`src/rtl/imm_encoder.sv`:
```
// Generic FIFO: DEPTH-entry circular buffer, pointer wrap relies on power-of-2 DEPTH.
// Latency: a pushed entry is visible on o_pop_* right after the push edge when empty.
// Backpressure: o_push_rdy = count < DEPTH (forced low in reset), independent of i_pop_rdy.
//
// Ports: i_push_vld/o_push_rdy/i_push_dat write side, o_pop_vld/i_pop_rdy/o_pop_dat read side.
module fifo #(
    parameter int W     = 33,
    parameter int DEPTH = 2
) (
    input  logic         clk,
    input  logic         rst_n,
    input  logic         i_push_vld,
    output logic         o_push_rdy,
    input  logic [W-1:0] i_push_dat,
    output logic         o_pop_vld,
    input  logic         i_pop_rdy,
    output logic [W-1:0] o_pop_dat
);
    localparam int AW = (DEPTH > 1) ? $clog2(DEPTH) : 1;
    localparam logic [AW:0] FULL_CNT = (AW + 1)'(DEPTH);

    logic [W-1:0]  r_mem [DEPTH];
    logic [AW-1:0] r_wr_ptr;
    logic [AW-1:0] r_rd_ptr;
    logic [AW:0]   r_count;
    logic          w_push;
    logic          w_pop;

    // Ready comes from registered occupancy only, so a pop in the same cycle
    // never lets a beat into a full FIFO. Gated by rst_n so nothing is taken
    // while reset is held.
    assign o_push_rdy = rst_n & (r_count < FULL_CNT);
    assign o_pop_vld  = (r_count != '0);
    assign o_pop_dat  = o_pop_vld ? r_mem[r_rd_ptr] : '0;

    assign w_push = i_push_vld & o_push_rdy;
    assign w_pop  = o_pop_vld & i_pop_rdy;

    always_ff @(posedge clk or negedge rst_n) begin
        if (!rst_n) begin
            r_wr_ptr <= '0;
            r_rd_ptr <= '0;
            r_count  <= '0;
        end else begin
            if (w_push) r_wr_ptr <= r_wr_ptr + 1'b1;
            if (w_pop)  r_rd_ptr <= r_rd_ptr + 1'b1;
            case ({w_push, w_pop})
                2'b10:   r_count <= r_count + 1'b1;
                2'b01:   r_count <= r_count - 1'b1;
                default: r_count <= r_count;
            endcase
        end
    end

    // Storage needs no reset: contents are only observable when the count says so.
    always_ff @(posedge clk) begin
        if (w_push) r_mem[r_wr_ptr] <= i_push_dat;
    end
endmodule

// RV32I immediate encoder: packs in_imm into the format's bit positions of in_base, flags unrepresentable immediates.
// Latency: 1 cycle (accept edge -> visible on out_*) when the FIFO is empty; 1 beat/cycle sustained.
// Backpressure: in_ready = FIFO not full (registered state), independent of out_ready.
//
// Ports: clk, rst_n; in_valid/in_ready/in_itype/in_base/in_imm input stream;
//        out_valid/out_ready/out_instr/out_err output stream; err_count saturating error count.
module imm_encoder #(
    parameter int DEPTH = 2,
    parameter int CNT_W = 16
) (
    input  logic             clk,
    input  logic             rst_n,
    input  logic             in_valid,
    output logic             in_ready,
    input  logic [2:0]       in_itype,
    input  logic [31:0]      in_base,
    input  logic [31:0]      in_imm,
    output logic             out_valid,
    input  logic             out_ready,
    output logic [31:0]      out_instr,
    output logic             out_err,
    output logic [CNT_W-1:0] err_count
);
    localparam logic [2:0] IT_I = 3'b001;
    localparam logic [2:0] IT_B = 3'b010;
    localparam logic [2:0] IT_S = 3'b011;
    localparam logic [2:0] IT_U = 3'b100;
    localparam logic [2:0] IT_J = 3'b101;

    typedef struct packed {
        logic        err;
        logic [31:0] instr;
    } entry_t;

    entry_t           w_enc;
    entry_t           w_head;
    logic             w_accept;
    logic             w_sx11_ok;
    logic             w_sx12_ok;
    logic             w_sx20_ok;
    logic [CNT_W-1:0] r_err_count;

    // Sign-extension checks: the bits above the field's sign bit must all
    // equal that sign bit, i.e. be all ones or all zeros.
    assign w_sx11_ok = (&in_imm[31:11]) | ~(|in_imm[31:11]);
    assign w_sx12_ok = (&in_imm[31:12]) | ~(|in_imm[31:12]);
    assign w_sx20_ok = (&in_imm[31:20]) | ~(|in_imm[31:20]);

    always_comb begin
        w_enc.instr = in_base;
        w_enc.err   = 1'b0;
        case (in_itype)
            IT_I: begin
                w_enc.instr = {in_imm[11:0], in_base[19:0]};
                w_enc.err   = ~w_sx11_ok;
            end
            IT_S: begin
                w_enc.instr = {in_imm[11:5], in_base[24:12], in_imm[4:0], in_base[6:0]};
                w_enc.err   = ~w_sx11_ok;
            end
            IT_B: begin
                w_enc.instr = {in_imm[12], in_imm[10:5], in_base[24:12],
                               in_imm[4:1], in_imm[11], in_base[6:0]};
                w_enc.err   = ~w_sx12_ok | in_imm[0];
            end
            IT_U: begin
                w_enc.instr = {in_imm[31:12], in_base[11:0]};
                w_enc.err   = |in_imm[11:0];
            end
            IT_J: begin
                w_enc.instr = {in_imm[20], in_imm[10:1], in_imm[11],
                               in_imm[19:12], in_base[11:0]};
                w_enc.err   = ~w_sx20_ok | in_imm[0];
            end
            default: begin
                // R and the unused codes pass the base word through untouched.
                w_enc.instr = in_base;
                w_enc.err   = 1'b0;
            end
        endcase
    end

    assign w_accept = in_valid & in_ready;

    fifo #(
        .W     ($bits(entry_t)),
        .DEPTH (DEPTH)
    ) u_fifo (
        .clk        (clk),
        .rst_n      (rst_n),
        .i_push_vld (in_valid),
        .o_push_rdy (in_ready),
        .i_push_dat (w_enc),
        .o_pop_vld  (out_valid),
        .i_pop_rdy  (out_ready),
        .o_pop_dat  (w_head)
    );

    assign out_instr = w_head.instr;
    assign out_err   = w_head.err;

    always_ff @(posedge clk or negedge rst_n) begin
        if (!rst_n) begin
            r_err_count <= '0;
        end else if (w_accept && w_enc.err && !(&r_err_count)) begin
            r_err_count <= r_err_count + 1'b1;
        end
    end

    assign err_count = r_err_count;
endmodule

```
`config.mk`:
```
export PLATFORM = asap7
export DESIGN_NAME = imm_encoder
export DESIGN_NICKNAME = d
export VERILOG_FILES = /design/src/rtl/imm_encoder.sv
export SDC_FILE = /design/constraint.sdc
export NUM_CORES = 1
export LEC_CHECK = 0
export ABC_AREA = 1
export BUFFER_PORTS_ARGS = -buffer_cell BUFx4_ASAP7_75t_R
export CORE_UTILIZATION = 50
export CORNER = TC
export CTS_CLUSTER_SIZE = 30
export DETAILED_ROUTE_END_ITERATION = 10
export GPL_ROUTABILITY_DRIVEN = 0
export PLACE_DENSITY = 0.75
export SYNTH_ARGS = -nofsm -noshare
export SYNTH_HDL_FRONTEND = slang
export SYNTH_SLANG_ARGS = --single-unit
```
`constraint.sdc`:
```
# times in ps, capacitances in fF
create_clock -name clk -period 430 [get_ports clk]
set_input_delay 43 -clock clk [delete_from_list [all_inputs] [get_ports clk]]
set_output_delay 43 -clock clk [all_outputs]
set_load 0.5 [all_outputs]
```
==> key figures, run 1 <==
CTS
  – Worst-Skew Late Latency: 65 ps
  – Root buffer cell: BUFx4
  – Worst-case clock buffer depth: 2
  – Clock-pin slew on the worst setup and hold paths: 27 ps
  – CTS tree: built
  – Total clock sinks: 86
  – Cts bufs inserted: 9
  – Post-CTS Setup Inserts: 0
  – Deepest level of the CTS H-tree: 3

Detailed routing
  – Initial drt markers: 81
  – DR WL M4: 133 um
  – Vias per inst: 6.53
  – Antenna violation net count after detailed routing: 0
  – Drt pass-1 iters: 4
  – WL per Instance: 1.85 um
  – WL M2: 587 um
  – M3 wire len: 759 um
  – Vias: 5500
  – WL final: 1.55 mm
  – Post-route DRC: 0

Power
  – Power Density: 13600 nW/um^2
  – VDD IR max: 0.00363 V
  – Pleak: 74.6 nW
  – Final Power: 1.25 mW

Setup path
  – CP Class: flip-flop to output port
  – Worst path required time: 387 ps
  – Critical Path Sink Type: output port
  – Crit path max-delay family: buffers and inverters
  – Critical path peak fanout: 24
  – Flop2flop setup slack: 102 ps
  – CP max stage cell: DFFASRHQNx1
  – Slowest stage delay, CP: 75 ps
  – Most used cell along the critical path: OA21x2
  – CP arrival: 332 ps
  – Worst flop-to-flop path endpoint: err_count[4]
  – Critical-path cell list: AND2x2 > INVx2 > OA21x2 > OA21x2 > BUFx4
  – Startpoint types: flip-flop
  – Bufs and invs on worst path: 2
  – RR Startpoint: err_count[1]
  – Worst Reg-to-Reg Cells: 9

Logic synthesis
  – Synthesized flop and latch total: 86
  – Yosys top cell by area: DFFHQNx1
  – Syn_area_per_cell: 0.123 sq um
  – Largest cells by area after synthesis: DFFHQNx1, NOR2x1, DFFASRHQNx1
  – Top-count cell post-synth: NOR2x1
  – Cell Area, Synth: 75.0 sq um
  – Synth Flop Type: DFFHQNx1
  – Post-synth top cells: NOR2x1, AO21x1, INVx1, DFFHQNx1, OA21x2
  – Synth warn: 1
  – Asr flop ratio synth: 23.3%
  – Top-area cell type share of the netlist area: 25.6%
  – Synth unique cells: 30
  – Sequential share of the synthesized area: 35.7%
  – Post-Syn Instances: 608

Flow run
  – Max_cap viols: 0

Floorplan
  – Site Rows: 45
  – Initial core utilization: 50.6%
  – Core area: 148 sq um
  – Die width: 14.3 um
  – Die Ht: 14.3 um
  – Ports: 122
  – Die ar.: 203 sq um

Cells and area
  – Multi-input gate area: 42.0 sq um
  – ANT cells: 0
  – Final design utilization: 61.9%
  – P&R area growth vs syn: 22.3%
  – Filler instances: 810
  – Storage element area: 26.8 sq um
  – Share of cells above drive strength 1: 34.6%
  – # nets final: 818

Min path
  – Hold crit path type: primary input to flip-flop
  – Hold EP: u_fifo.r_count[1]
  – Hold path depth: 3
  – HP Start: out_ready

Global routing
  – Overflow after GRT: 0
  – GRT Total Usage: 9.49%
  – Number of global-route vias before repair: 5509
  – First-pass GRT wire length: 2.55 mm
  – Pin count of the biggest net entering global routing: 41

Timing
  – Final worst slack: 55.2 ps
  – Final hold viol count: 0
  – Max-slew violations: 0
  – Worst Hold Slack: 7.02 ps
  – Tcrit/Tclk final: 87.2%
  – FMAX: 2670 MHz
  – Min Tclk post-route: 375 ps
  – Final setup vio count: 0
  – Clock Skew: 4.08 ps
  – Setup total negative slack: 0 ps
  – RSZ-0062 raised after global routing: false
  – Worst-Margin Slew: 162 ps
  – Rel. slew slack: 49.3%

Place
  – Pre-CTS setup slack: 88.3 ps
  – PortBufs: 121
  – Final HPWL DP: 1.18 mm

Outcome
  – Outcome: completed
worst reg2reg max path: cells and delay by family (launching register included):
kind                   cells  stage delay (ps)
AND/OR/NAND/NOR            6              150
flip-flops                 1               76
buffers and inverters      1               49
AO/OA/AOI/OAI              2               35
cells by family (layout without fill, tap and decap cells):
group	Yosys count	after routing	share of synthesized area, %
AOI/OAI and AO/OA	211	211	28.8
other	1	20	0.0583
DFF	86	86	35.7
xor gates and xnor gates	16	16	3.42
and+or+nand+nor	183	183	23.8
buffers and inverters	111	236	8.20
area by class of cell:
class | instances | area share [%]
Sequential cell | 86 | 29.2
Multi-Input combinational cell | 410 | 45.8
Tap cell | 90 | 2.86
Clock buffer | 11 | 1.21
Tie cell | 20 | 0.953
Clock inverter | 5 | 0.795
Timing Repair Buffer | 140 | 15.1
Inverter | 80 | 4.02
placed cells by master, fill, tap and decap left out, drive strengths merged, types with 20 or more instances in the layout:
cell	instances
DFFHQN	66
DFFASRHQN	20
OA21	44
INV	84
AOI21	39
AO21	84
TIEHI	20
BUF	151
OAI21	30
NOR2	108
NAND2	51
timing repair:
action	in CTS	in global routing
hold buffers	2	7
gates resized for setup	0	1
setup endpoints to repair	0	21
hold endpoints to repair	20	13
power breakdown:
part / leakage, nW / switching, mW / internal, mW
Combinational: 54.5 / 0.288 / 0.366
Sequential: 18.2 / 0.0528 / 0.402
Clock: 1.92 / 0.0889 / 0.0519
registers in the layout (all words and copies together), names as in the netlist:
name and cells:
u_fifo.r_mem 66, err_count 16, u_fifo.r_count 2, u_fifo.r_rd_ptr 1, u_fifo.r_wr_ptr 1
routing by layer:
metal,GRT usage [%],vias to the layer above,part of all wire (%)
M1,-,2224,-
M2,19.6,2939,38
M3,19.3,257,49
M4,3.61,80,8.6
M5,3.69,0,4.7
M6,0,0,0
M7,0,-,0
worst max path at each step:
| stage | from | endpoint | depth (start not counted) |
|---|---|---|---|
| global placement | u_fifo.r_count[1] | out_instr[31] | 5 |
| floorplan | err_count[1] | err_count[6] | 9 |
| finish | u_fifo.r_count[1] | out_instr[31] | 5 |
| global route | u_fifo.r_count[1] | out_instr[31] | 5 |
| CTS | u_fifo.r_count[1] | out_instr[29] | 5 |
| detailed placement | u_fifo.r_count[1] | out_instr[29] | 5 |
metrics by stage:
| step | cells | instance area, sq um |
|---|---|---|
| finish | 842 | 91.8 |
| global route | 842 | 91.8 |
| CTS | 835 | 91.2 |
| detailed placement | 817 | 89.2 |
| global placement | 817 | 89.2 |
| floorplan | 627 | 75.9 |
Note: power is estimated with default switching activity, not from simulation.
==> run 2, diff against run 1 <==
Settings changed: CORE_ASPECT_RATIO set to 1.4.
==> key figures, run 2 (synthesis results as in run 1) <==
Floorplan
  – Ports: 122
  – Site Rows: 53
  – Core area: 148 sq um
  – Initial core utilization: 50.8%
  – Die Ht: 16.5 um
  – Die width: 12.4 um
  – Die ar.: 204 sq um

Cells and area
  – Commonest non-fill, non-tap cells in the layout: BUFx4, NOR2x1, AO21x1, INVx1, DFFHQNx1
  – # nets final: 813
  – Final design utilization: 62.4%
  – ANT cells: 0
  – Filler instances: 856
  – Share of cells above drive strength 1: 34.0%
  – P&R area growth vs syn: 22.7%
  – Most common cell after layout, fill and taps aside: BUFx4
  – Number of flip-flops in the largest register: 66
  – Most flops, register: u_fifo.r_mem

Global routing
  – First-pass GRT wire length: 2.52 mm
  – GRT Total Usage: 9.47%
  – Pin count of the biggest net entering global routing: 41
  – Overflow after GRT: 0
  – Number of global-route vias before repair: 5584

Detailed routing
  – Post-route DRC: 0
  – Drt pass-1 iters: 4
  – WL final: 1.53 mm
  – Vias: 5573
  – WL M2: 540 um
  – M3 wire len: 757 um
  – Initial drt markers: 116
  – Antenna violation net count after detailed routing: 0
  – DR WL M4: 145 um
  – WL per Instance: 1.80 um
  – Vias per inst: 6.53

Setup path
  – Worst Reg-to-Reg Cells: 9
  – Worst path required time: 387 ps
  – CP max stage cell: DFFASRHQNx1
  – CP arrival: 354 ps
  – Most used cell along the critical path: OA21x2
  – Startpoint types: flip-flop
  – CP Class: flip-flop to output port
  – Critical Path Sink Type: output port
  – Critical path peak fanout: 19
  – Slowest stage delay, CP: 75 ps
  – Worst flop-to-flop path endpoint: err_count[13]
  – Bufs and invs on worst path: 3
  – Critical-path cell list: AND2x2 > INVx1 > BUFx3 > OA21x2 > OA21x2 > BUFx4
  – RR Startpoint: err_count[0]
  – Crit path max-delay family: buffers and inverters
  – Flop2flop setup slack: 105 ps

CTS
  – Worst-case clock buffer depth: 2
  – Total clock sinks: 86
  – Post-CTS Setup Inserts: 0
  – Cts repair resizes: 0
  – Worst-Skew Late Latency: 65 ps
  – Deepest level of the CTS H-tree: 3
  – Cts bufs inserted: 9
  – Clock-pin slew on the worst setup and hold paths: 29 ps
  – CTS tree: built
  – Root buffer cell: BUFx4

Min path
  – HP Start: in_base[6]
  – Hold EP: u_fifo.r_mem[1][6]
  – Hold path depth: 2
  – Hold crit path type: primary input to flip-flop

Timing
  – Max-slew violations: 0
  – Tcrit/Tclk final: 92.4%
  – Setup total negative slack: 0 ps
  – RSZ-0062 raised after global routing: false
  – Min Tclk post-route: 397 ps
  – Final setup vio count: 0
  – Clock Skew: 4.61 ps
  – FMAX: 2520 MHz
  – Rel. slew slack: 43.4%
  – Worst-Margin Slew: 181 ps
  – Final hold viol count: 0

Place
  – Final HPWL DP: 1.19 mm
  – PortBufs: 121

Power
  – Sequential share of power: 36.1%
  – VDD IR max: 0.00394 V
  – Pleak: 74.7 nW
  – Clock share of power: 12.0%
  – Power Density: 13700 nW/um^2
  – Switching power: 427 uW
  – Internal power: 832 uW
  – Comb pwr share: 51.9%
  – Sw frac: 33.9%

Outcome
  – Outcome: completed

Flow run
  – Max_cap viols: 0
==> run 2: changes by cell type in the layout (fill, tap and decap cells not counted) <==
cell / previous run / this run
BUFx2: 10 / 4
BUFx10: 0 / 1
BUFx3: 10 / 9
BUFx4f: 1 / 2
BUFx6f: 0 / 1
INVx1: 69 / 70
INVx2: 9 / 8
INVx3: 3 / 2
==> run 2: repair_timing <==
item | 4_1_cts | 5_1_grt
hold endpoints to repair | 20 | 3
hold buffers | 2 | 2
endpoints found under the setup margin | 0 | 0
==> run 2: routing by layer <==
metal,vias up,track usage (%),part of all wire [%]
M7,-,0,0
M5,0,3.84,5.9
M3,319,19.7,49
M1,2214,-,-
M6,0,0,0
M2,2944,19.6,35
M4,96,3.16,9.5
==> run 2: power by group through the flow <==
stage	clock network (mW)	registers (mW)	logic, mW
3_3_place_gp	0	0.464	0.649
5_1_grt	0.160	0.460	0.688
6_report	0.151	0.455	0.653
3_5_place_dp	0	0.466	0.655
2_1_floorplan	0	0.462	0.463
4_1_cts	0.153	0.455	0.658
==> run 2: per-stage QoR <==
| stage | cell area, sq um | setup WS (ps) | hold WS (ps) | power, mW | cells |
|---|---|---|---|---|---|
| 6_report | 92.1 | 32.5 | 3.82 | 1.26 | 853 |
| 5_1_grt | 92.1 | 20.7 | 0.101 | 1.31 | 853 |
| 4_1_cts | 91.9 | 31.5 | 1.25 | 1.27 | 851 |
| 3_5_place_dp | 89.8 | 73.5 | 54.9 | 1.12 | 833 |
| 3_3_place_gp | 89.8 | 81.3 | 54.2 | 1.11 | 833 |
| 2_1_floorplan | 75.9 | 109 | 21.8 | 0.925 | 627 |
==> run 2: worst max-delay path by stage <==
stage / cells after the start / to / start
finish: 6 / out_instr[28] / u_fifo.r_count[1]
global route: 6 / out_instr[30] / u_fifo.r_count[1]
CTS: 6 / out_instr[28] / u_fifo.r_count[1]
detailed placement: 10 / err_count[8] / in_itype[1]
global placement: 10 / err_count[14] / in_itype[1]
floorplan: 9 / err_count[6] / err_count[1]
==> run 2: layout make-up <==
| cell class | count | area [sq um] | share of cell area [%] |
|---|---|---|---|
| tie cells | 20 | 0.875 | 0.950 |
| flip-flops and latches | 86 | 26.8 | 29.1 |
| repair buffers | 135 | 13.6 | 14.7 |
| multi-input cells | 410 | 42.0 | 45.6 |
| clock buffers | 12 | 1.36 | 1.47 |
| well taps | 106 | 3.09 | 3.36 |
| clock inverters | 4 | 0.656 | 0.713 |
| inverters | 80 | 3.67 | 3.99 |
==> run 3, diff against run 2 <==
Settings changed: CORE_MARGIN set to 1, HOLD_SLACK_MARGIN set to 8.0, PLACE_DENSITY 0.75 to 0.76.
==> key figures, run 3 (synthesis results as in run 1) <==
Timing
  – FMAX: 2650 MHz
  – RSZ-0062 raised after global routing: false
  – Max-slew violations: 0
  – Final hold viol count: 0
  – Rel. slew slack: 47.9%
  – Clock Skew: 4.67 ps
  – Worst Hold Slack: 11.3 ps
  – Min Tclk post-route: 377 ps
  – Tcrit/Tclk final: 87.6%
  – Final setup vio count: 0
  – Setup total negative slack: 0 ps
  – Worst-Margin Slew: 167 ps

Place
  – PortBufs: 121
  – Placed inst area: 89.8 sq um
  – Final HPWL DP: 1.20 mm

Power
  – Final Power: 1.28 mW
  – VDD IR max: 0.00482 V
  – Switching power: 439 uW
  – Clock share of power: 13.2%
  – Sequential share of power: 35.4%
  – Sw frac: 34.2%
  – Comb pwr share: 51.3%
  – Power Density: 13700 nW/um^2
  – Pleak: 75.9 nW
  – Internal power: 843 uW

Flow run
  – Max_cap viols: 0

Setup path
  – CP arrival: 334 ps
  – Worst flop-to-flop path endpoint: err_count[2]
  – Critical-path cell list: AND2x2 > INVx1 > BUFx3 > OA21x2 > OA21x2 > BUFx4
  – Critical Path Sink Type: output port
  – Flop2flop setup slack: 102 ps
  – CP Class: flip-flop to output port
  – RR Startpoint: err_count[1]
  – Worst path required time: 387 ps
  – CP max stage cell: DFFASRHQNx1
  – Bufs and invs on worst path: 3
  – Slowest stage delay, CP: 76 ps
  – Critical path peak fanout: 24
  – Crit path max-delay family: buffers and inverters
  – Startpoint types: flip-flop
  – Most used cell along the critical path: OA21x2
  – Worst Reg-to-Reg Cells: 9

Min path
  – HP Start: in_base[31]
  – Hold path depth: 3
  – Hold crit path type: primary input to flip-flop
  – Hold EP: u_fifo.r_mem[0][31]

Cells and area
  – Most flops, register: u_fifo.r_mem
  – Most common cell after layout, fill and taps aside: BUFx4
  – Commonest non-fill, non-tap cells in the layout: BUFx4, NOR2x1, AO21x1, INVx1, DFFHQNx1
  – Share of cells above drive strength 1: 35.1%
  – # nets final: 826
  – P&R area growth vs syn: 24.7%
  – Final instance area: 93.6 sq um
  – Number of flip-flops in the largest register: 66
  – ANT cells: 0

Global routing
  – Overflow after GRT: 0
  – Pin count of the biggest net entering global routing: 41
  – First-pass GRT wire length: 2.56 mm
  – Number of global-route vias before repair: 5575
  – GRT Total Usage: 9.62%

Detailed routing
  – Initial drt markers: 142
  – Drt pass-1 iters: 3
  – WL per Instance: 1.82 um
  – WL final: 1.57 mm
  – Post-route DRC: 0
  – Antenna violation net count after detailed routing: 0
  – Vias per inst: 6.52
  – Vias: 5644

CTS
  – Clock-pin slew on the worst setup and hold paths: 32 ps
  – CTS tree: built
  – Worst-case clock buffer depth: 2
  – Total clock sinks: 86
  – Cts repair resizes: 0
  – Deepest level of the CTS H-tree: 3
  – Root buffer cell: BUFx4
  – Cts bufs inserted: 9
  – Worst-Skew Late Latency: 66 ps

Floorplan
  – Die width: 12.4 um
  – Die ar.: 204 sq um
  – Ports: 122
  – Core area: 148 sq um
  – Die Ht: 16.5 um
  – Site Rows: 53
  – Initial core utilization: 50.8%

Outcome
  – Outcome: completed
==> run 3: worst max-delay path by stage <==
stage | startpoint | end | slack (ps) | depth (start not counted)
finish | u_fifo.r_count[1] | out_instr[29] | 53 | 6
global route | u_fifo.r_count[1] | out_instr[19] | 41 | 6
CTS | u_fifo.r_count[1] | out_instr[31] | 55 | 6
detailed placement | in_itype[1] | err_count[8] | 73 | 10
global placement | in_itype[1] | err_count[8] | 80 | 10
floorplan | err_count[1] | err_count[6] | 109 | 9
==> run 3: per-layer routing <==
| layer | vias to the layer above | wire length, um | GRT usage (%) |
|---|---|---|---|
| M7 | - | 0 | 0 |
| M6 | 0 | 0 | 0 |
| M5 | 0 | 93 | 3.63 |
| M4 | 80 | 126 | 2.79 |
| M3 | 300 | 788 | 19.8 |
| M2 | 3024 | 563 | 20.8 |
| M1 | 2240 | - | - |
==> run 3: tightest hold or removal path, stage by stage <==
cell     delay [ps]
BUFx4            23
OAI22x1          19
AOI21x1          11
==> run 3: what timing repair did <==
| item | in CTS | in global routing |
|---|---|---|
| setup buffers | 0 | 0 |
| hold buffers | 15 | 1 |
| hold endpoints to repair | 45 | 2 |
==> run 3: metrics by stage <==
step,setup WS (ps),util [%],cells
2_1_floorplan,109,-,627
3_3_place_gp,80.5,60.8,834
3_5_place_dp,73.4,60.8,834
4_1_cts,55.0,63.4,865
5_1_grt,40.9,63.4,866
6_report,53.2,63.4,866
==> run 3: final cells by class <==
class / instances / area [sq um]
Multi-Input combinational cell: 410 / 42.0
Clock inverter: 6 / 1.28
Tap cell: 106 / 3.09
Timing Repair Buffer: 148 / 14.5
Clock buffer: 10 / 1.36
Tie cell: 20 / 0.875
Sequential cell: 86 / 26.8
Fill cell: 819 / 54.0
Inverter: 80 / 3.67
==> run 3: power groups by stage <==
stage | logic (mW) | registers, mW | clock network [mW]
final | 0.658 | 0.454 | 0.169
after global routing | 0.695 | 0.459 | 0.177
after CTS | 0.664 | 0.455 | 0.170
after detailed placement | 0.659 | 0.466 | 0
after global placement | 0.651 | 0.464 | 0
after floorplan | 0.463 | 0.462 | 0
